**config.mk**
```make
export PLATFORM = asap7
export DESIGN_NAME = spi_ram_arbiter
export DESIGN_NICKNAME = d
export VERILOG_FILES = /design/src/rtl/shared_pkg.sv /design/src/rtl/spi_ram_arbiter_cmd_buffer.sv /design/src/rtl/spi_ram_arbiter.sv
export SDC_FILE = /design/constraint.sdc
export NUM_CORES = 1
export LEC_CHECK = 0
export ABC_CLOCK_PERIOD_IN_PS = 285
export BUFFER_PORTS_ARGS = -buffer_cell BUFx2_ASAP7_75t_R
export CAP_MARGIN = 20
export CORE_MARGIN = 1.5
export CORE_UTILIZATION = 35
export CORNER = TC
export DETAILED_ROUTE_END_ITERATION = 6
export HOLD_SLACK_MARGIN = 2.0
export PLACE_DENSITY = 0.7
export SETUP_SLACK_MARGIN = 30.0
export SLEW_MARGIN = 40
export SYNTH_ARGS = -nofsm -noshare
export SYNTH_HDL_FRONTEND = slang
export SYNTH_SLANG_ARGS = --single-unit
export TNS_END_PERCENT = 1
```
**constraint.sdc**
```tcl
# times in ps, capacitances in fF
create_clock -name i_clk -period 285 [get_ports i_clk]
set_clock_uncertainty 5 [all_clocks]
set_input_delay 14.25 -clock i_clk [delete_from_list [all_inputs] [get_ports i_clk]]
set_output_delay 14.25 -clock i_clk [all_outputs]
set_load 5 [all_outputs]
```
**src/rtl/shared_pkg.sv**
```systemverilog
// Shared types and sizes for the SPI RAM controller and its arbiter.
// Latency: n/a (types and constants only).
// Backpressure: n/a.
//
// Contents: RAM geometry, SPI control codes, arbiter state encoding,
// grant owner type and the packed SPI command word.
package shared_pkg;

    localparam int ADDR_SIZE = 8;
    localparam int MEM_WIDTH = 8;                 // equals ADDR_SIZE: SPI payload carries either
    localparam int MEM_DEPTH = 2 ** ADDR_SIZE;

    typedef enum logic [1:0] {
        WR_ADDR = 2'b00,
        WR_DATA = 2'b01,
        RD_ADDR = 2'b10,
        RD_DATA = 2'b11
    } control_e;

    typedef enum logic [2:0] {
        ARB_IDLE = 3'd0,
        SPI_ACC  = 3'd1,
        SPI_RD   = 3'd2,
        HOST_ACC = 3'd3,
        HOST_RD  = 3'd4
    } arb_state_e;

    typedef enum logic {
        GNT_SPI  = 1'b0,
        GNT_HOST = 1'b1
    } grant_e;

    typedef struct packed {
        control_e               ctrl;
        logic [ADDR_SIZE-1:0]   payload;
    } spi_cmd_t;

    // Data commands need the RAM; address commands only update a register.
    function automatic logic is_data_cmd(input control_e c);
        return (c == WR_DATA) || (c == RD_DATA);
    endfunction

endpackage

```
**src/rtl/spi_ram_arbiter_cmd_buffer.sv**
```systemverilog
// One-entry holding register for SPI commands with sticky overflow flag.
// Latency: command visible (o_full) the cycle after i_load.
// Backpressure: none upstream; a load while full and not consumed is dropped and flagged.
//
// Ports: i_load/i_cmd in, i_consume frees the entry, i_err_clr clears the
// sticky flag, o_full/o_cmd present the entry, o_err_ovf reports drops.
module spi_ram_arbiter_cmd_buffer
    import shared_pkg::*;
(
    input  logic     i_clk,
    input  logic     i_rst_n,
    input  logic     i_load,
    input  spi_cmd_t i_cmd,
    input  logic     i_consume,
    input  logic     i_err_clr,
    output logic     o_full,
    output spi_cmd_t o_cmd,
    output logic     o_err_ovf
);

    logic     r_full;
    spi_cmd_t r_cmd;
    logic     r_err_ovf;
    logic     w_accept;
    logic     w_drop;

    // A consume in the same cycle frees the slot, so the new command fits.
    assign w_accept = i_load && (!r_full || i_consume);
    assign w_drop   = i_load &&  r_full && !i_consume;

    always_ff @(posedge i_clk or negedge i_rst_n) begin
        if (!i_rst_n) begin
            r_full    <= 1'b0;
            r_cmd     <= '0;
            r_err_ovf <= 1'b0;
        end else begin
            if (w_accept) begin
                r_full <= 1'b1;
                r_cmd  <= i_cmd;
            end else if (i_consume) begin
                r_full <= 1'b0;
            end
            // Set has priority over clear so a drop is never lost.
            if (w_drop) begin
                r_err_ovf <= 1'b1;
            end else if (i_err_clr) begin
                r_err_ovf <= 1'b0;
            end
        end
    end

    assign o_full    = r_full;
    assign o_cmd     = r_cmd;
    assign o_err_ovf = r_err_ovf;

endmodule

```
**src/rtl/spi_ram_arbiter.sv**
```systemverilog
// Owns the single-port RAM; decodes SPI commands and round-robins RAM access with a host port.
// Latency: SPI write hits RAM 2 cycles after rx_valid, SPI read tx_valid 4 cycles after; host gnt 1 cycle after req, rvalid 2 after gnt.
// Backpressure: host holds req until gnt; SPI has none, a 1-entry buffer drops excess commands and sets err_ovf.
//
// Ports: i_rx_data/i_rx_valid SPI commands in, o_tx_data/o_tx_valid SPI read
// data out; i_host_* request in, o_host_gnt/o_host_rdata/o_host_rvalid out;
// o_ram_* drive the RAM, i_ram_rdata returns one cycle after a read;
// o_err_ovf sticky drop flag cleared by i_err_clr.
module spi_ram_arbiter
    import shared_pkg::*;
(
    input  logic                   i_clk,
    input  logic                   i_rst_n,
    input  logic [ADDR_SIZE+1:0]   i_rx_data,
    input  logic                   i_rx_valid,
    output logic [MEM_WIDTH-1:0]   o_tx_data,
    output logic                   o_tx_valid,
    input  logic                   i_host_req,
    input  logic                   i_host_we,
    input  logic [ADDR_SIZE-1:0]   i_host_addr,
    input  logic [MEM_WIDTH-1:0]   i_host_wdata,
    output logic                   o_host_gnt,
    output logic [MEM_WIDTH-1:0]   o_host_rdata,
    output logic                   o_host_rvalid,
    output logic                   o_ram_en,
    output logic                   o_ram_we,
    output logic [ADDR_SIZE-1:0]   o_ram_addr,
    output logic [MEM_WIDTH-1:0]   o_ram_wdata,
    input  logic [MEM_WIDTH-1:0]   i_ram_rdata,
    output logic                   o_err_ovf,
    input  logic                   i_err_clr
);

    arb_state_e             r_state;
    arb_state_e             w_next_state;
    grant_e                 r_last_grant;
    logic [ADDR_SIZE-1:0]   r_wr_addr;
    logic [ADDR_SIZE-1:0]   r_rd_addr;
    logic [MEM_WIDTH-1:0]   r_tx_data;
    logic                   r_tx_valid;
    logic [MEM_WIDTH-1:0]   r_host_rdata;
    logic                   r_host_rvalid;

    spi_cmd_t               w_rx_cmd;
    spi_cmd_t               w_buf_cmd;
    logic                   w_buf_full;
    logic                   w_consume;
    logic                   w_addr_cmd;
    logic                   w_data_cmd;

    assign w_rx_cmd = spi_cmd_t'(i_rx_data);

    spi_ram_arbiter_cmd_buffer u_cmd_buf (
        .i_clk     (i_clk),
        .i_rst_n   (i_rst_n),
        .i_load    (i_rx_valid),
        .i_cmd     (w_rx_cmd),
        .i_consume (w_consume),
        .i_err_clr (i_err_clr),
        .o_full    (w_buf_full),
        .o_cmd     (w_buf_cmd),
        .o_err_ovf (o_err_ovf)
    );

    assign w_data_cmd = w_buf_full &&  is_data_cmd(w_buf_cmd.ctrl);
    assign w_addr_cmd = w_buf_full && !is_data_cmd(w_buf_cmd.ctrl);

    always_comb begin
        w_next_state = r_state;
        w_consume    = 1'b0;
        o_ram_en     = 1'b0;
        o_ram_we     = 1'b0;
        o_ram_addr   = '0;
        o_ram_wdata  = '0;
        o_host_gnt   = 1'b0;
        case (r_state)
            ARB_IDLE: begin
                // Address commands retire here without touching the RAM,
                // so the host may still be granted in the same cycle.
                if (w_addr_cmd) begin
                    w_consume = 1'b1;
                end
                if (w_data_cmd && (!i_host_req || r_last_grant == GNT_HOST)) begin
                    w_next_state = SPI_ACC;
                end else if (i_host_req) begin
                    w_next_state = HOST_ACC;
                end
            end
            SPI_ACC: begin
                o_ram_en  = 1'b1;
                w_consume = 1'b1;
                if (w_buf_cmd.ctrl == WR_DATA) begin
                    o_ram_we     = 1'b1;
                    o_ram_addr   = r_wr_addr;
                    o_ram_wdata  = w_buf_cmd.payload;
                    w_next_state = ARB_IDLE;
                end else begin
                    o_ram_addr   = r_rd_addr;
                    w_next_state = SPI_RD;
                end
            end
            SPI_RD: begin
                w_next_state = ARB_IDLE;
            end
            HOST_ACC: begin
                o_ram_en     = 1'b1;
                o_host_gnt   = 1'b1;
                o_ram_we     = i_host_we;
                o_ram_addr   = i_host_addr;
                o_ram_wdata  = i_host_wdata;
                w_next_state = i_host_we ? ARB_IDLE : HOST_RD;
            end
            HOST_RD: begin
                w_next_state = ARB_IDLE;
            end
            default: begin
                w_next_state = ARB_IDLE;
            end
        endcase
    end

    always_ff @(posedge i_clk or negedge i_rst_n) begin
        if (!i_rst_n) begin
            r_state      <= ARB_IDLE;
            r_last_grant <= GNT_HOST;
        end else begin
            r_state <= w_next_state;
            if (r_state == ARB_IDLE && w_next_state == SPI_ACC) begin
                r_last_grant <= GNT_SPI;
            end else if (r_state == ARB_IDLE && w_next_state == HOST_ACC) begin
                r_last_grant <= GNT_HOST;
            end
        end
    end

    always_ff @(posedge i_clk or negedge i_rst_n) begin
        if (!i_rst_n) begin
            r_wr_addr <= '0;
            r_rd_addr <= '0;
        end else if (r_state == ARB_IDLE && w_addr_cmd) begin
            if (w_buf_cmd.ctrl == WR_ADDR) begin
                r_wr_addr <= w_buf_cmd.payload;
            end else begin
                r_rd_addr <= w_buf_cmd.payload;
            end
        end
    end

    // Read data is captured in the cycle after the RAM read strobe and
    // presented with a one-cycle valid pulse.
    always_ff @(posedge i_clk or negedge i_rst_n) begin
        if (!i_rst_n) begin
            r_tx_data     <= '0;
            r_tx_valid    <= 1'b0;
            r_host_rdata  <= '0;
            r_host_rvalid <= 1'b0;
        end else begin
            r_tx_valid    <= (r_state == SPI_RD);
            r_host_rvalid <= (r_state == HOST_RD);
            if (r_state == SPI_RD) begin
                r_tx_data <= i_ram_rdata;
            end
            if (r_state == HOST_RD) begin
                r_host_rdata <= i_ram_rdata;
            end
        end
    end

    assign o_tx_data     = r_tx_data;
    assign o_tx_valid    = r_tx_valid;
    assign o_host_rdata  = r_host_rdata;
    assign o_host_rvalid = r_host_rvalid;

endmodule

```
**asap7_excerpts/config.mk**
```make
# Some lines of asap7/config.mk
# The design's config.mk overrides what is set with ?=.
export DONT_USE_CELLS          = *x1p*_ASAP7* *xp*_ASAP7*
export DONT_USE_CELLS          += SDF* ICG*
export MIN_ROUTING_LAYER       ?= M2
export MIN_CLK_ROUTING_LAYER   ?= M4
export MAX_ROUTING_LAYER       ?= M7
```
**asap7_excerpts/tech.lef**
```lef
# Some lines of asap7/lef/asap7_tech_1x_201209.lef
LAYER M1
  TYPE ROUTING ;
  DIRECTION VERTICAL ;
  PITCH 0.036 ;
  WIDTH 0.018 ;
END M1
LAYER M2
  TYPE ROUTING ;
  DIRECTION HORIZONTAL ;
  WIDTH 0.018 ;
  PITCH 0.045 0.036 ;
END M2
LAYER M3
  TYPE ROUTING ;
  DIRECTION VERTICAL ;
  PITCH 0.036 ;
  WIDTH 0.018 ;
END M3
LAYER M4
  TYPE ROUTING ;
  DIRECTION HORIZONTAL ;
  PITCH 0.048 ;
  WIDTH 0.024 ;
END M4
LAYER M5
  TYPE ROUTING ;
  DIRECTION VERTICAL ;
  PITCH 0.048 ;
  WIDTH 0.024 ;
END M5
LAYER M6
  TYPE ROUTING ;
  DIRECTION HORIZONTAL ;
  PITCH 0.064 ;
  WIDTH 0.032 ;
END M6
LAYER M7
  TYPE ROUTING ;
  DIRECTION VERTICAL ;
  PITCH 0.064 ;
  WIDTH 0.032 ;
  TYPE ROUTING ;
  DIRECTION VERTICAL ;
END M7
# Some lines of asap7/lef/asap7sc7p5t_28_R_1x_220121a.lef
SITE asap7sc7p5t
  CLASS CORE ;
  SIZE 0.054 BY 0.270 ;
END asap7sc7p5t
```
**asap7_excerpts/setRC.tcl**
```tcl
# Some lines of asap7/setRC.tcl
# kohm/um and fF/um, for estimates until the routed wires are extracted.
set_layer_rc -layer M2 -resistance 4.62311E-02 -capacitance 1.84542E-01
set_layer_rc -layer M3 -resistance 3.63251E-02 -capacitance 1.53955E-01
set_layer_rc -layer M4 -resistance 2.03083E-02 -capacitance 1.89434E-01
set_layer_rc -layer M5 -resistance 1.93005E-02 -capacitance 1.71593E-01
set_layer_rc -layer M6 -resistance 1.18619E-02 -capacitance 1.76146E-01
set_layer_rc -layer M7 -resistance 1.25311E-02 -capacitance 1.47030E-01
set_wire_rc -signal -resistance 3.23151E-02 -capacitance 1.73323E-01
set_wire_rc -clock -resistance 5.13971E-02 -capacitance 1.44549E-01
```
**asap7_excerpts/cells.lib**
```liberty
/* An excerpt, not the whole library; the values are those that the flow read. Cells: for some kinds
   of gate, the type with the most instances after synthesis of the first run. Some cells of the
   worst setup path after layout of the first run are included. Delay tables are given for some arcs
   of that path. The other tables are samples, cut to their first index points. All files have the
   units and conditions of the first. Everything else is left out. */
/* asap7/lib/NLDM/asap7sc7p5t_INVBUF_RVT_TT_nldm_220122.lib.gz */
library (asap7sc7p5t_INVBUF_RVT_TT_nldm_211120) {
  delay_model : table_lookup;
  capacitive_load_unit (1,ff);
  leakage_power_unit : "1pW";
  time_unit : "1ps";
  voltage_unit : "1V";
  nom_temperature : 25;
  nom_voltage : 0.7;
  operating_conditions (PVT_0P7V_25C) {
    process : 1;
    temperature : 25;
    voltage : 0.7;
  }
  lu_table_template (delay_template_7x7_x1) {
    variable_1 : input_net_transition;
    variable_2 : total_output_net_capacitance;
  }
  cell (BUFx6f_ASAP7_75t_R) {
    area : 0.1458;
    pin (Y) {
      direction : output;
      function : "A";
      timing () {
        related_pin : "A";
        timing_sense : positive_unate;
        timing_type : combinational;
        cell_fall (delay_template_7x7_x1) {
          index_1 ("5, 10, 20, 40, 80, 160, 320");
          index_2 ("2.88, 5.76, 11.52, 23.04, 46.08, 92.16, 184.32");
          values ( \
            "15.8558, 18.1043, 21.8641, 28.5753, 41.4033, 66.7055, 117.228", \
            "17.6858, 19.9362, 23.7036, 30.4251, 43.2495, 68.5685, 119.083", \
            "21.2604, 23.4789, 27.2467, 33.9522, 46.7578, 72.028, 122.543", \
            "27.2737, 29.6023, 33.501, 40.2615, 53.0502, 78.4474, 128.971", \
            "35.5785, 38.1133, 42.1747, 49.1103, 61.9839, 87.2891, 137.748", \
            "46.8189, 49.6562, 54.0969, 61.3466, 74.2953, 99.6163, 150.213", \
            "62.2754, 65.5446, 70.569, 78.3292, 91.6669, 116.761, 167" \
          );
        }
      }
    }
    pin (A) {
      direction : input;
      capacitance : 1.20287;
      rise_capacitance : 1.20169;
      fall_capacitance : 1.20287;
    }
  }
  cell (INVx1_ASAP7_75t_R) {
    area : 0.04374;
    leakage_power () {
      value : 51.1588;
    }
    pin (Y) {
      direction : output;
      function : "!A";
    }
    pin (A) {
      direction : input;
      capacitance : 0.619928;
      rise_capacitance : 0.619928;
      fall_capacitance : 0.619647;
    }
  }
}
/* asap7/lib/NLDM/asap7sc7p5t_SEQ_RVT_TT_nldm_220123.lib */
library (asap7sc7p5t_SEQ_RVT_TT_nldm_220123) {
  power_lut_template (passive_power_template_7x1) {
    variable_1 : input_transition_time;
  }
  cell (DFFASRHQNx1_ASAP7_75t_R) {
    area : 0.37908;
    leakage_power () {
      value : 288.555;
    }
    pin (QN) {
      direction : output;
      function : "IQN";
    }
    pin (CLK) {
      direction : input;
      capacitance : 0.462899;
      rise_capacitance : 0.462899;
      fall_capacitance : 0.461096;
      internal_power () {
        when : "(!D * !RESETN * !SETN * !QN)";
        rise_power (passive_power_template_7x1) {
          index_1 ("5, 10, 20");
          values ( \
            "0.267014, 0.264108, 0.259228" \
          );
        }
      }
    }
    pin (D) {
      direction : input;
      capacitance : 0.561679;
      rise_capacitance : 0.561679;
      fall_capacitance : 0.558755;
    }
    pin (RESETN) {
      direction : input;
      capacitance : 0.73979;
      rise_capacitance : 0.73979;
      fall_capacitance : 0.737324;
    }
    pin (SETN) {
      direction : input;
      capacitance : 1.07945;
      rise_capacitance : 1.07724;
      fall_capacitance : 1.07945;
    }
    ff (IQN,IQNN) {
      clear : "!SETN";
      clocked_on : "CLK";
      next_state : "!D";
      preset : "!RESETN";
    }
  }
}
/* asap7/lib/NLDM/asap7sc7p5t_SIMPLE_RVT_TT_nldm_211120.lib.gz */
library (asap7sc7p5t_SIMPLE_RVT_TT_nldm_211120) {
  lu_table_template (delay_template_7x7_x1) {
    variable_1 : input_net_transition;
    variable_2 : total_output_net_capacitance;
  }
  cell (AND3x4_ASAP7_75t_R) {
    area : 0.20412;
    pin (Y) {
      direction : output;
      function : "(A * B * C)";
      timing () {
        related_pin : "C";
        timing_sense : positive_unate;
        timing_type : combinational;
        cell_fall (delay_template_7x7_x1) {
          index_1 ("5, 10, 20, 40, 80, 160, 320");
          index_2 ("2.88, 5.76, 11.52, 23.04, 46.08, 92.16, 184.32");
          values ( \
            "27.4909, 31.0046, 36.7502, 46.8825, 66.051, 103.862, 179.192", \
            "29.1623, 32.6769, 38.4509, 48.5682, 67.7439, 105.558, 180.887", \
            "32.6941, 36.2217, 41.9898, 52.1291, 71.3135, 109.141, 184.468", \
            "40.268, 43.7682, 49.546, 59.6622, 78.8475, 116.656, 191.98", \
            "52.85, 56.5918, 62.5002, 72.6005, 91.7788, 129.599, 205.006", \
            "70.6134, 74.7353, 81.067, 91.5532, 110.905, 148.705, 224.03", \
            "95.9555, 100.698, 107.679, 118.817, 138.36, 176.095, 251.622" \
          );
        }
      }
    }
    pin (A) {
      direction : input;
      capacitance : 0.994911;
      rise_capacitance : 0.993495;
      fall_capacitance : 0.994911;
    }
    pin (B) {
      direction : input;
      capacitance : 0.952843;
      rise_capacitance : 0.952843;
      fall_capacitance : 0.916372;
    }
    pin (C) {
      direction : input;
      capacitance : 0.984791;
      rise_capacitance : 0.984791;
      fall_capacitance : 0.947261;
    }
  }
  cell (NOR2x1_ASAP7_75t_R) {
    area : 0.08748;
    leakage_power () {
      value : 82.0628;
    }
    pin (Y) {
      direction : output;
      function : "(!A * !B)";
    }
    pin (A) {
      direction : input;
      capacitance : 1.00136;
      rise_capacitance : 0.963743;
      fall_capacitance : 1.00136;
    }
    pin (B) {
      direction : input;
      capacitance : 1.01718;
      rise_capacitance : 1.01718;
      fall_capacitance : 1.01471;
    }
  }
}
```
Word-level counts from Yosys, hierarchy flattened

Index checks and enable logic that the tools add are counted.

Bits in registers: 50
Output and inout port bits: 38

Bitwise gates (word level): 1
Equal/unequal tests: 8
Muxes and demuxes: 21
Reduce and logical (&&, ||, !) cells: 24

Operators by type and width:

| kind                 | count |
|---|---|
| $pmux W8 S2          | 2 |
| $mux W8              | 2 |
| $mux W1              | 10 |
| $eq A3 B2 Y1 const B | 3 |
| $logic_and A1 B1 Y1  | 9 |
| $mux W3              | 3 |
| $pmux W3 S3          | 1 |
| $eq A3 B1 Y1 const B | 2 |
| $reduce_bool A2 Y1   | 3 |
| $logic_not A1 Y1     | 4 |
| $pmux W1 S2          | 2 |
| $reduce_and A2 Y1    | 2 |
| $eq A3 B3 Y1 const B | 1 |
| $logic_not A3 Y1     | 1 |
| $logic_or A1 B1 Y1   | 3 |
| $eq A2 B1 Y1 const B | 1 |
| $eq A2 B2 Y1 const B | 1 |
| $logic_not A2 Y1     | 1 |
| $mux W2              | 1 |
| $reduce_or A2 Y1     | 1 |
| $not A1 Y1           | 1 |

Logic depth before layout (Yosys ltp)

Gate-level depths: netlist of the first run.

Depth in word-level cells: 10
Depth in mapped cells: 7
Gate-level depth less buffers: 4

Hierarchy

From an unflattened synthesis of the first run, not the netlist that was laid out.

Cell total of the unflattened synthesis: 256
Area total of the unflattened synthesis: 37.062 µm²

By module, submodules not included:

| module                     | cells an instance | area each (µm²) | instances |
|---|---|---|---|
| spi_ram_arbiter            | 203               | 28.868          | 1 |
| spi_ram_arbiter_cmd_buffer | 53                | 8.194           | 1 |

Worst setup path after synthesis of the first run

No wires, ideal clock.

Kind: reg2out
From: reg r_state[0]
To: out o_ram_wdata[4]
Buffers on the path: 1
Cell stages (with the launch flop): 6
Setup slack: 35.8 ps
Data arrival time: 230.0 ps
Data required time: 265.8 ps
Path through: DFFASRHQNx1 > INVx1 > AND3x1 > AND3x2 > BUFx3 > AO32x1

Longest elaborated chain between the ends: 2
Elaborated cells between the ends (all ways): 3

RTL lines:

| what                                                | RTL line               | RTL |
|---|---|---|
| start: declaration                                  | spi_ram_arbiter.sv:34  | `arb_state_e r_state;` |
| start signal: assignment                            | spi_ram_arbiter.sv:127 | `r_state <= w_next_state;` |
| $eq A3 B2 Y1 / $eq A3 B1 Y1 (equally long branches) | spi_ram_arbiter.sv:76  | `case (r_state)` |
| $pmux W8 S2 (*)                                     | spi_ram_arbiter.sv:76  |  |
| end: declaration                                    | spi_ram_arbiter.sv:28  | `output logic [MEM_WIDTH-1:0] o_ram_wdata,` |

Every way passes the cells marked *; elsewhere a longest branch is shown, timed or not.

Worst setup path after layout of the first run

From: reg r_state[2]
To: out o_ram_addr[7]

Longest elaborated chain between the ends: 2
Elaborated cells between the ends (all ways): 3

RTL lines:

| what                                                | RTL line              | RTL |
|---|---|---|
| $eq A3 B2 Y1 / $eq A3 B1 Y1 (equally long branches) | spi_ram_arbiter.sv:76 |  |
| $pmux W8 S2 (*)                                     | spi_ram_arbiter.sv:76 |  |
| end: declaration                                    | spi_ram_arbiter.sv:27 | `output logic [ADDR_SIZE-1:0] o_ram_addr,` |

Marked as above.

Cells and area after synthesis of the first run, for the excerpt's cell types

Instances and area:

| cell             | count | area (µm²) |
|---|---|---|
| INVx1            | 53    | 2.318 |
| DFFASRHQNx1      | 50    | 18.954 |
| NOR2x1           | 26    | 2.274 |
| BUFx6f           | 3     | 0.437 |
| other types (20) | 113   | 11.854 |
| total            | 245   | 35.838 |

Slew, load and delay along the final worst setup path of the first run

Loads are pin plus wire capacitance. Wire resistance can move a delay away from a plain table lookup.

Kind: reg2out
Clock arrival at the launching flip-flop: 59.1 ps

Arc by arc:

| cell        | timing arc | edges        | input wire delay (ps) | input transition (ps) | fanout | output load (fF) | arc delay (ps) |
|---|---|---|---|---|---|---|---|
| DFFASRHQNx1 | CLK to QN  | rise to fall | 0.0                   | 48.2                  | 2      | 2.21             | 75.3 |
| AND3x4      | C to Y     | fall to fall | 0.3                   | 34.2                  | 3      | 3.31             | 38.5 |
| OA21x2      | B to Y     | fall to fall | 0.2                   | 13.0                  | 2      | 2.89             | 22.6 |
| BUFx6f      | A to Y     | fall to fall | 0.4                   | 17.0                  | 4      | 4.33             | 21.0 |
| AO222x2     | A1 to Y    | fall to fall | 1.0                   | 10.7                  | 1      | 1.24             | 43.2 |
| BUFx6f      | A to Y     | fall to fall | 0.1                   | 14.7                  | 1      | 5.28             | 21.0 |

Data arrival time: 283.2 ps
Data required time: 265.8 ps
Setup slack: -17.4 ps

==> impl_metrics.csv, run 1 <==
group,metric,value,unit
power,leakage,40.8,nW
yosys,syn_inst,245,
sta,hold_viol_final,0,
clock_network,htreeDepth,2,
yosys,synthAdderAreaFrac,0,%
floorplan,die_w,13.1,microns
worst_setup_path,worstPathCellList,"AND3x4 > OA21x2 > BUFx6f > AO222x2 > BUFx6f",
route,route.detailed.drc,0,
floorplan,die_y,13.1,microns
route,drt_iter0_markers,96,
status,failed_checks,"negative setup slack",
clock_network,cts_buffers,5,
sta,fin_setup_tns,-148,ps
final_layout,area_delta_synth_final,51.7,%
sta,rsz0062_at_grt,"yes",
yosys,ys_seq_area_share,52.9,%
clock_network,cts.sinks,50,
clock_network,clockBufferDepth,2,
yosys,async_flop_share,100,%
yosys,synth_most_common_cell,"INVx1",
yosys,synthTopCellsByArea,"DFFASRHQNx1, INVx1, NOR2x1",
worst_setup_path,startpoint_type,"register",
sta,slew_viol_final,0,
global_route,groute.usage.overall,6.22,%
clock_network,clkLatencyLatePin,59,ps
route,ant_nets,0,
final_layout,drive_gt1_share,48.9,%
route,vias,3076,
global_route,grt_pass1_wl,1.42,mm
status,status,"complete, but fails checks",
sta,maxSlewHeadroom,61.2,%
job,drv_cap,0,
worst_setup_path,worstSetupEndpointType,"primary output",
clock_network,cts_tree,"done",
final_layout,diodes,0,
sta,setup_slack,-17.4,ps
sta,fin_crit,302,ps
worst_setup_path,worstSetupPathType,"register to primary output",
yosys,synth_cell_types,24,
power,fin_total_pwr,1.30,mW
floorplan,ios,78,
floorplan,dieArea,172,sq um
yosys,synth-xor-area-share,0,%
yosys,synth_ff_type,"DFFASRHQNx1",
min_path,hold_class,"input pin to register",
yosys,ys_top_cells_by_count,"INVx1, DFFASRHQNx1, NOR2x1, AO21x1",
yosys,synth_comb_area_leader,"compound AO/OA/AOI/OAI gates",
global_route,grt_remaining_overflow,0,
place,io_buffer_count,77,
sta,worst_slew_pin_slew,124,ps
clock_network,clockRootBuffer,"BUFx2",
worst_setup_path,crit_fanout,4,
worst_setup_path,max_stage_delay,75,ps
yosys,synth-compound-area-share,21.3,%
final_layout,fin_cells,532,
worst_setup_path,crit_arrival,283,ps
global_route,grt_pass1_vias,2983,
final_layout,final_util,53.9,%
yosys,yosys_warnings,1,
yosys,yosysTopAreaCellShare,52.9,%
worst_setup_path,critPathSlowestCell,"DFFASRHQNx1",
route,via_per_inst,5.78,
clock_network,clkTransAtPathRegs,48,ps
place,place.gp.congestion,0.521,
power,max-vdd-ir-drop,8.76,mV
power,p_per_area,24000,mW/mm^2
worst_setup_path,crit_buf_inv,2,
floorplan,start_util,35.5,%
global_route,grt_max_degree,28,
route,firstDrtPassIters,2,
route,wire_per_inst,1.69,microns
yosys,synthSimpleGateAreaFrac,14.3,%
sta,hold_ws,10.8,ps
worst_setup_path,cpLargestDelayFamily,"flip-flops",
worst_setup_path,cp_common_cell,"BUFx6f",
yosys,synth_area_leader_cell,"DFFASRHQNx1",
yosys,syn_area_per_cell,0.146,sq um
sta,setup_viol,16,
route,wl,897,microns
final_layout,nets,497,
worst_setup_path,required,266,ps
yosys,yosys_register_bits,50,
floorplan,core_area,101,sq um
place,dp_hpwl,598,microns
floorplan,rows,37,
sta,min_period_over_period,106,%
sta,clock.fmax,3310,MHz
place,place_inst,439,
final_layout,fill_cells,546,
yosys,synthesis.area,35.8,sq um
path summary, 6_finish.rpt:
check,start,endpoint,slack [ps],depth (start not counted)
worst max-delay path,r_state[2],o_ram_addr[7],-17,5
worst min-delay path,i_rx_valid,u_cmd_buf.o_cmd[4],11,4
worst max register to register,r_state[2],r_rd_addr[1],22,6
worst min register to register,r_wr_addr[6],r_wr_addr[6],65,2
max in group asynchronous,i_rst_n,u_cmd_buf.o_cmd[1],192,6
min in group asynchronous,i_rst_n,r_last_grant,17,6
layer usage:
metal	global-route usage, %	up-vias	routed length, microns
M1	-	1183	-
M2	12.6	1657	314
M3	13.1	169	460
M4	1.44	67	60
M5	3.15	0	62
M6	0	0	0
M7	0	-	0
through the flow:
step	setup slack (ps)	instance area (sq um)
2_1_floorplan	35.8	38.0
3_3_place_gp	33.0	44.7
3_5_place_dp	30.0	44.7
4_1_cts	-15.9	53.4
5_1_grt	-24.5	54.4
6_report	-17.4	54.4
layout by cell type (no fill, tap or decap), types with 3 or more instances in the layout:
| cell type | count |
|---|---|
| AO21x1 | 22 |
| NAND2x1 | 11 |
| AND2x2 | 3 |
| BUFx3 | 18 |
| TIEHIx1 | 50 |
| INVx1 | 52 |
| BUFx6f | 18 |
| NAND2x2 | 7 |
| OA21x2 | 18 |
| AO32x1 | 17 |
| AND3x4 | 5 |
| DFFASRHQNx1 | 50 |
| BUFx2 | 137 |
| AO222x2 | 8 |
| NOR2x1 | 26 |
report_power, final:
| part | internal (mW) | leakage, nW | switching, mW | total [mW] |
|---|---|---|---|---|
| Combinational | 0.366 | 31.2 | 0.393 | 0.759 |
| Clock | 0.0488 | 1.03 | 0.0664 | 0.115 |
| Sequential | 0.348 | 8.63 | 0.0797 | 0.428 |
flip-flops by register name (all words and copies together), names as in the netlist:
name / cells
r_wr_addr: 8
o_host_rvalid: 1
o_tx_data: 8
r_state: 3
u_cmd_buf.o_err_ovf: 1
o_tx_valid: 1
o_host_rdata: 8
u_cmd_buf.o_full: 1
r_last_grant: 1
u_cmd_buf.o_cmd: 10
r_rd_addr: 8
worst reg2reg max path, delay by kind of cell (launching register included):
kind,cells,stage delay (ps)
compound gates,1,27
buf+inv,3,76
flops,1,73
simple gates,2,64
kinds of logic after synthesis:
family | count (synthesis)
AND/OR/NAND/NOR | 58
other | 1
buffers and inverters | 67
AO/OA/AOI/OAI | 69
flip-flops | 50
layout make-up:
| class | instances | area [sq um] | share of cell area (%) |
|---|---|---|---|
| flip-flops and latches | 50 | 19.0 | 34.9 |
| multi-input cells | 128 | 14.0 | 25.7 |
| repair buffers | 168 | 13.8 | 25.4 |
| inverters | 54 | 2.41 | 4.43 |
| tie cells | 50 | 2.19 | 4.02 |
| well taps | 74 | 2.16 | 3.97 |
| clock buffers | 7 | 0.773 | 1.42 |
| clock inverters | 1 | 0.0729 | 0.134 |
timing repair:
action / 4_1_cts / 5_1_grt
pin swaps: 6 / 19
hold endpoints to repair: 60 / 0
resized for setup: 51 / 21
endpoints found under the setup margin: 19 / 52
cloned: 1 / 0
hold buffers: 72 / 0
setup buffers: 11 / 1
Power figures use the tool's default switching activity.
==> inputs of run 2 (changes only) <==
--- a/config.mk
+++ b/config.mk
@@ -14,7 +14,6 @@
 export DETAILED_ROUTE_END_ITERATION = 6
 export HOLD_SLACK_MARGIN = 2.0
 export PLACE_DENSITY = 0.7
-export SETUP_SLACK_MARGIN = 30.0
 export SLEW_MARGIN = 40
 export SYNTH_ARGS = -nofsm -noshare
 export SYNTH_HDL_FRONTEND = slang
==> run 2 against run 1 <==
The flow still finishes with violations (negative setup slack). Clock-buffer cell count is the same. Core utilization shrank 0.52 points. Sequential power shrank 1%. Fmax grew 0.40%. Critical path depth is the same. Combinational power grew 2%. Global-route usage grew 0.084 points. Wire length grew 0.11%. Critical path type unchanged. Critical endpoint unchanged.
==> impl_metrics.csv, run 2 (synthesized netlist as in run 1, its figures left out) <==
group,metric,value,unit
place,io_buffer_count,77,
sta,setup_viol,16,
status,status,"complete, but fails checks",
place,dp_hpwl,598,microns
worst_setup_path,worstPathCellList,"AND3x4 > OA21x2 > BUFx6f > AO222x2 > BUFx6f",
status,failed_checks,"negative setup slack",
floorplan,die_y,13.1,microns
route,firstDrtPassIters,2,
global_route,grt_pass1_vias,3047,
final_layout,layout_common_cells,"BUFx2, INVx1, DFFASRHQNx1, TIEHIx1, NOR2x1",
place,dp_worst_setup_slack,30.0,ps
sta,worst_slew_pin_slew,121,ps
worst_setup_path,crit_arrival,282,ps
worst_setup_path,cpLargestDelayFamily,"flip-flops",
route,ant_nets,0,
floorplan,rows,37,
clock_network,htreeDepth,2,
final_layout,layout_commonest_cell,"BUFx2",
sta,maxSlewHeadroom,62.2,%
worst_setup_path,worstSetupEndpointType,"primary output",
place,place_area,44.7,sq um
worst_setup_path,worstSetupPathType,"register to primary output",
min_path,hold_class,"input pin to register",
final_layout,largest_reg_flops,10,
sta,min_period_over_period,106,%
sta,hold_ws,13.6,ps
sta,rsz0062_at_grt,"yes",
final_layout,diodes,0,
clock_network,clkTransAtPathRegs,47,ps
power,p_per_area,24400,mW/mm^2
route,vias,3109,
place,place.gp.congestion,0.521,
route,route.detailed.drc,0,
floorplan,start_util,35.5,%
clock_network,clkLatencyLatePin,59,ps
floorplan,ios,78,
worst_setup_path,crit_fanout,4,
clock_network,cts.sinks,50,
clock_network,cts_buffers,5,
clock_network,cts_tree,"done",
sta,hold_viol_final,0,
final_layout,area_delta_synth_final,50.2,%
final_layout,nets,504,
floorplan,dieArea,172,sq um
worst_setup_path,reg2reg_slack,10,ps
worst_setup_path,cp_common_cell,"BUFx6f",
worst_setup_path,startpoint_type,"register",
sta,slew_viol_final,0,
place,place_inst,439,
global_route,grt_pass1_wl,1.44,mm
final_layout,drive_gt1_share,48.0,%
worst_setup_path,max_stage_delay,75,ps
worst_setup_path,crit_buf_inv,2,
floorplan,die_w,13.1,microns
route,drt_iter0_markers,93,
sta,fin_crit,301,ps
job,drv_cap,0,
route,wl,898,microns
route,via_per_inst,5.77,
clock_network,clockRootBuffer,"BUFx2",
global_route,groute.usage.overall,6.30,%
final_layout,fin_cells,539,
worst_setup_path,required,266,ps
clock_network,clockBufferDepth,2,
final_layout,fin_area,53.8,sq um
global_route,grt_remaining_overflow,0,
power,max-vdd-ir-drop,8.81,mV
power,leakage,39.4,nW
sta,clock.fmax,3320,MHz
final_layout,final_util,53.4,%
route,wire_per_inst,1.67,microns
floorplan,core_area,101,sq um
global_route,grt_max_degree,28,
sta,setup_slack,-16.2,ps
worst_setup_path,critPathSlowestCell,"DFFASRHQNx1",
-- run 2: metrics by stage --
step | power (mW) | setup TNS, ps
3_3_place_gp | 1.05 | 0
3_5_place_dp | 1.05 | 0
4_1_cts | 1.31 | -153
6_report | 1.32 | -146
5_1_grt | 1.36 | -311
2_1_floorplan | 0.921 | 0
-- run 2: layer usage --
metal	wire length (microns)	vias up	track usage (%)	part of all wire [%]
M1	-	1197	-	-
M2	300	1656	12.7	33
M3	468	193	13.5	52
M4	72	63	1.49	8.0
M5	55	0	2.89	6.1
M6	0	0	0	0
M7	0	-	0	0
-- run 2: worst min-delay path, cell delays in order --
cell	delay, ps
BUFx2	13
BUFx2	15
BUFx2	16
BUFx2	16
OAI22x1	7
BUFx2	17
-- run 2: cell type report --
cell class              count  area, sq um
well taps                  74         2.16
clock inverters             1       0.0729
repair buffers            175         13.9
flip-flops and latches     50         19.0
fillers                   553         47.0
inverters                  54         2.41
multi-input cells         128         13.4
tie cells                  50         2.19
clock buffers               7        0.773
-- run 2: final timing paths --
check,startpoint,endpoint,cells after the start
max in group asynchronous,i_rst_n,u_cmd_buf.o_cmd[8],6
worst max-delay path,r_state[2],o_ram_addr[7],5
worst min-delay path,i_err_clr,u_cmd_buf.o_err_ovf,6
worst max register to register,r_state[1],r_rd_addr[3],6
min in group asynchronous,i_rst_n,r_last_grant,6
worst min register to register,r_wr_addr[6],r_wr_addr[6],2
-- run 2: report_power, final --
group / internal [mW] / leakage [nW] / switching (mW) / total [mW]
Combinational: 0.381 / 29.8 / 0.396 / 0.777
Sequential: 0.348 / 8.63 / 0.0752 / 0.423
Clock: 0.0488 / 1.03 / 0.0668 / 0.116
-- run 2: timing repair --
action                                 in CTS  in global routing
cloned                                      1                  0
endpoints found under the hold margin      60                  0
setup buffers                              11                  1
setup endpoints to repair                  17                 17
hold buffers                               79                  0
resized for setup                          42                  2
pin swaps                                   1                  0
==> inputs of run 3 (changes only) <==
--- a/config.mk
+++ b/config.mk
@@ -14,6 +14,7 @@
 export DETAILED_ROUTE_END_ITERATION = 6
 export HOLD_SLACK_MARGIN = 2.0
 export PLACE_DENSITY = 0.7
+export SKIP_CTS_REPAIR_TIMING = 1
 export SLEW_MARGIN = 40
 export SYNTH_ARGS = -nofsm -noshare
 export SYNTH_HDL_FRONTEND = slang
--- a/constraint.sdc
+++ b/constraint.sdc
@@ -3,4 +3,4 @@
 set_clock_uncertainty 5 [all_clocks]
 set_input_delay 14.25 -clock i_clk [delete_from_list [all_inputs] [get_ports i_clk]]
 set_output_delay 14.25 -clock i_clk [all_outputs]
-set_load 5 [all_outputs]
+set_load 1 [all_outputs]
==> run 3 against run 2 <==
The flow still finishes with violations (negative setup slack). Register-to-register slack better by 4 ps. Non-clock buffer count down 10. Cell area down 3.2%. Critical path depth down 1. Worst hold slack worse by 9.1 ps. Total power down 17%. Sequential share of layout area up 1.2 points. Critical endpoint is now o_ram_addr[6].
==> impl_metrics.csv, run 3 (synthesized netlist as in run 1, its figures left out) <==
group,metric,value,unit
status,status,"complete, but fails checks",
status,failed_checks,"negative setup slack",
floorplan,rows,37,
min_path,hold_class,"input pin to register",
place,dp_hpwl,600,microns
global_route,grt_max_degree,30,
final_layout,layout_common_cells,"BUFx2, INVx1, DFFASRHQNx1, TIEHIx1, NOR2x1",
sta,rsz0062_at_grt,"yes",
worst_setup_path,cpLargestDelayFamily,"flip-flops",
final_layout,layout_commonest_cell,"BUFx2",
floorplan,core_area,101,sq um
sta,hold_ws,4.52,ps
final_layout,drive_gt1_share,47.3,%
sta,worst_slew_pin_slew,96.8,ps
power,fin_total_pwr,1.09,mW
global_route,grt_remaining_overflow,0,
clock_network,cts_buffers,5,
min_path,hold_end,"u_cmd_buf.o_cmd[4]",
worst_setup_path,cp-startpoint,"r_state[1]",
final_layout,final_util,51.6,%
worst_setup_path,crit_buf_inv,1,
route,wl,861,microns
worst_setup_path,reg2reg_slack,14,ps
final_layout,fin_cells,531,
route,vias,3107,
route,via_per_inst,5.85,
route,wire_per_inst,1.62,microns
power,seq_power_share,39.2,%
final_layout,largest_reg_flops,10,
floorplan,start_util,35.5,%
power,power.internal,691,uW
worst_setup_path,required,266,ps
clock_network,clockBufferDepth,2,
power,max-vdd-ir-drop,6.65,mV
floorplan,die_y,13.1,microns
route,dr_wl_m3,430,microns
power,clock_power_share,8.1,%
global_route,grt_pass1_wl,1.24,mm
final_layout,fin_area,52.1,sq um
sta,clock.fmax,3370,MHz
final_layout,diodes,0,
sta,maxSlewHeadroom,69.7,%
sta,hold_viol_final,0,
worst_setup_path,worstPathCellList,"AND3x4 > AND3x4 > AO222x2 > BUFx3",
route,wl_m4,60,microns
sta,slew_viol_final,0,
clock_network,clockRootBuffer,"BUFx2",
worst_setup_path,crit_arrival,277,ps
worst_setup_path,timing.rr.start,"r_state[2]",
worst_setup_path,reg2reg_depth,8,
floorplan,ios,78,
min_path,hold-path-cell-count,4,
worst_setup_path,critPathSlowestCell,"DFFASRHQNx1",
worst_setup_path,max_stage_delay,85,ps
clock_network,cts.sinks,50,
job,drv_cap,0,
worst_setup_path,worstSetupPathType,"register to primary output",
sta,setup_slack,-11.4,ps
power,p_sw,399,uW
worst_setup_path,startpoint_type,"register",
sta,min_period_over_period,104,%
worst_setup_path,timing.rr.end,"o_host_rdata[6]",
power,leakage,35.8,nW
power,p_per_area,20900,mW/mm^2
clock_network,clkTransAtPathRegs,38,ps
place,place_inst,438,
power,combPwrFrac,52.7,%
route,firstDrtPassIters,3,
place,place_area,44.7,sq um
power,swShare,36.6,%
sta,setup_viol,16,
route,route.detailed.drc,0,
global_route,grt_pass1_vias,2537,
sta,fin_crit,296,ps
worst_setup_path,worstSetupEndpointType,"primary output",
global_route,groute.usage.overall,5.49,%
min_path,min_from,"i_rx_data[4]",
clock_network,htreeDepth,2,
worst_setup_path,cp_common_cell,"AND3x4",
place,place.gp.congestion,0.509,
worst_setup_path,crit_fanout,5,
clock_network,cts_tree,"done",
route,wl_m2,310,microns
place,io_buffer_count,77,
floorplan,dieArea,172,sq um
route,drt_iter0_markers,56,
floorplan,die_w,13.1,microns
route,ant_nets,0,
final_layout,area_delta_synth_final,45.4,%
final_layout,nets,496,
clock_network,clkLatencyLatePin,58,ps
## run 3: cell types whose count changed in the layout (fill, tap and decap cells not counted), moves of 2 or more
cell	delta
BUFx3	-10
BUFx6f	-9
AND3x2	+2
BUFx2	+11
BUFx10	-2
## run 3: layout make-up
type,instances,area (sq um)
clock buffers,7,0.510
clock inverters,1,0.0729
repair buffers,165,12.4
inverters,54,2.42
tie cells,50,2.19
well taps,74,2.16
fillers,535,48.8
multi-input cells,130,13.4
flip-flops and latches,50,19.0
## run 3: power by group through the flow
stage	Combinational [mW]	Sequential (mW)	Clock, mW
2_1_floorplan	0.377	0.424	0
3_3_place_gp	0.488	0.434	0
3_5_place_dp	0.493	0.436	0
4_1_cts	0.494	0.428	0.0915
5_1_grt	0.605	0.434	0.0967
6_report	0.574	0.427	0.0884
## run 3: worst max path at each step
stage               cells past startpoint       endpoint  slack [ps]
floorplan                               5   r_rd_addr[0]          46
global placement                        4   r_rd_addr[2]          42
detailed placement                      4  o_ram_addr[1]          39
CTS                                     4  o_ram_addr[1]         -33
global route                            4  o_ram_addr[7]         -21
finish                                  4  o_ram_addr[6]         -11
## run 3: metal layers
| metal | part of all wire, % | vias up | track usage (%) |
|---|---|---|---|
| M1 | - | 1185 | - |
| M2 | 36 | 1639 | 11.6 |
| M3 | 50 | 206 | 10.5 |
| M4 | 7.0 | 77 | 1.58 |
| M5 | 7.0 | 0 | 3.33 |
| M6 | 0 | 0 | 0 |
| M7 | 0 | - | 0 |
## run 3: worst register-to-register path, stage delays in order, from the launching register on
cell         delay [ps]
DFFASRHQNx1          81
BUFx3                30
BUFx3                21
INVx1                 9
AND3x1               25
BUFx3                38
NOR2x1               20
AO21x1               24
BUFx2                19
## run 3: stage by stage
step	setup slack, ps	TNS, ps
after floorplan	46.5	0
after global placement	42.4	0
after detailed placement	39.5	0
after CTS	-33.5	-524
after global routing	-20.8	-314
final	-11.4	-148
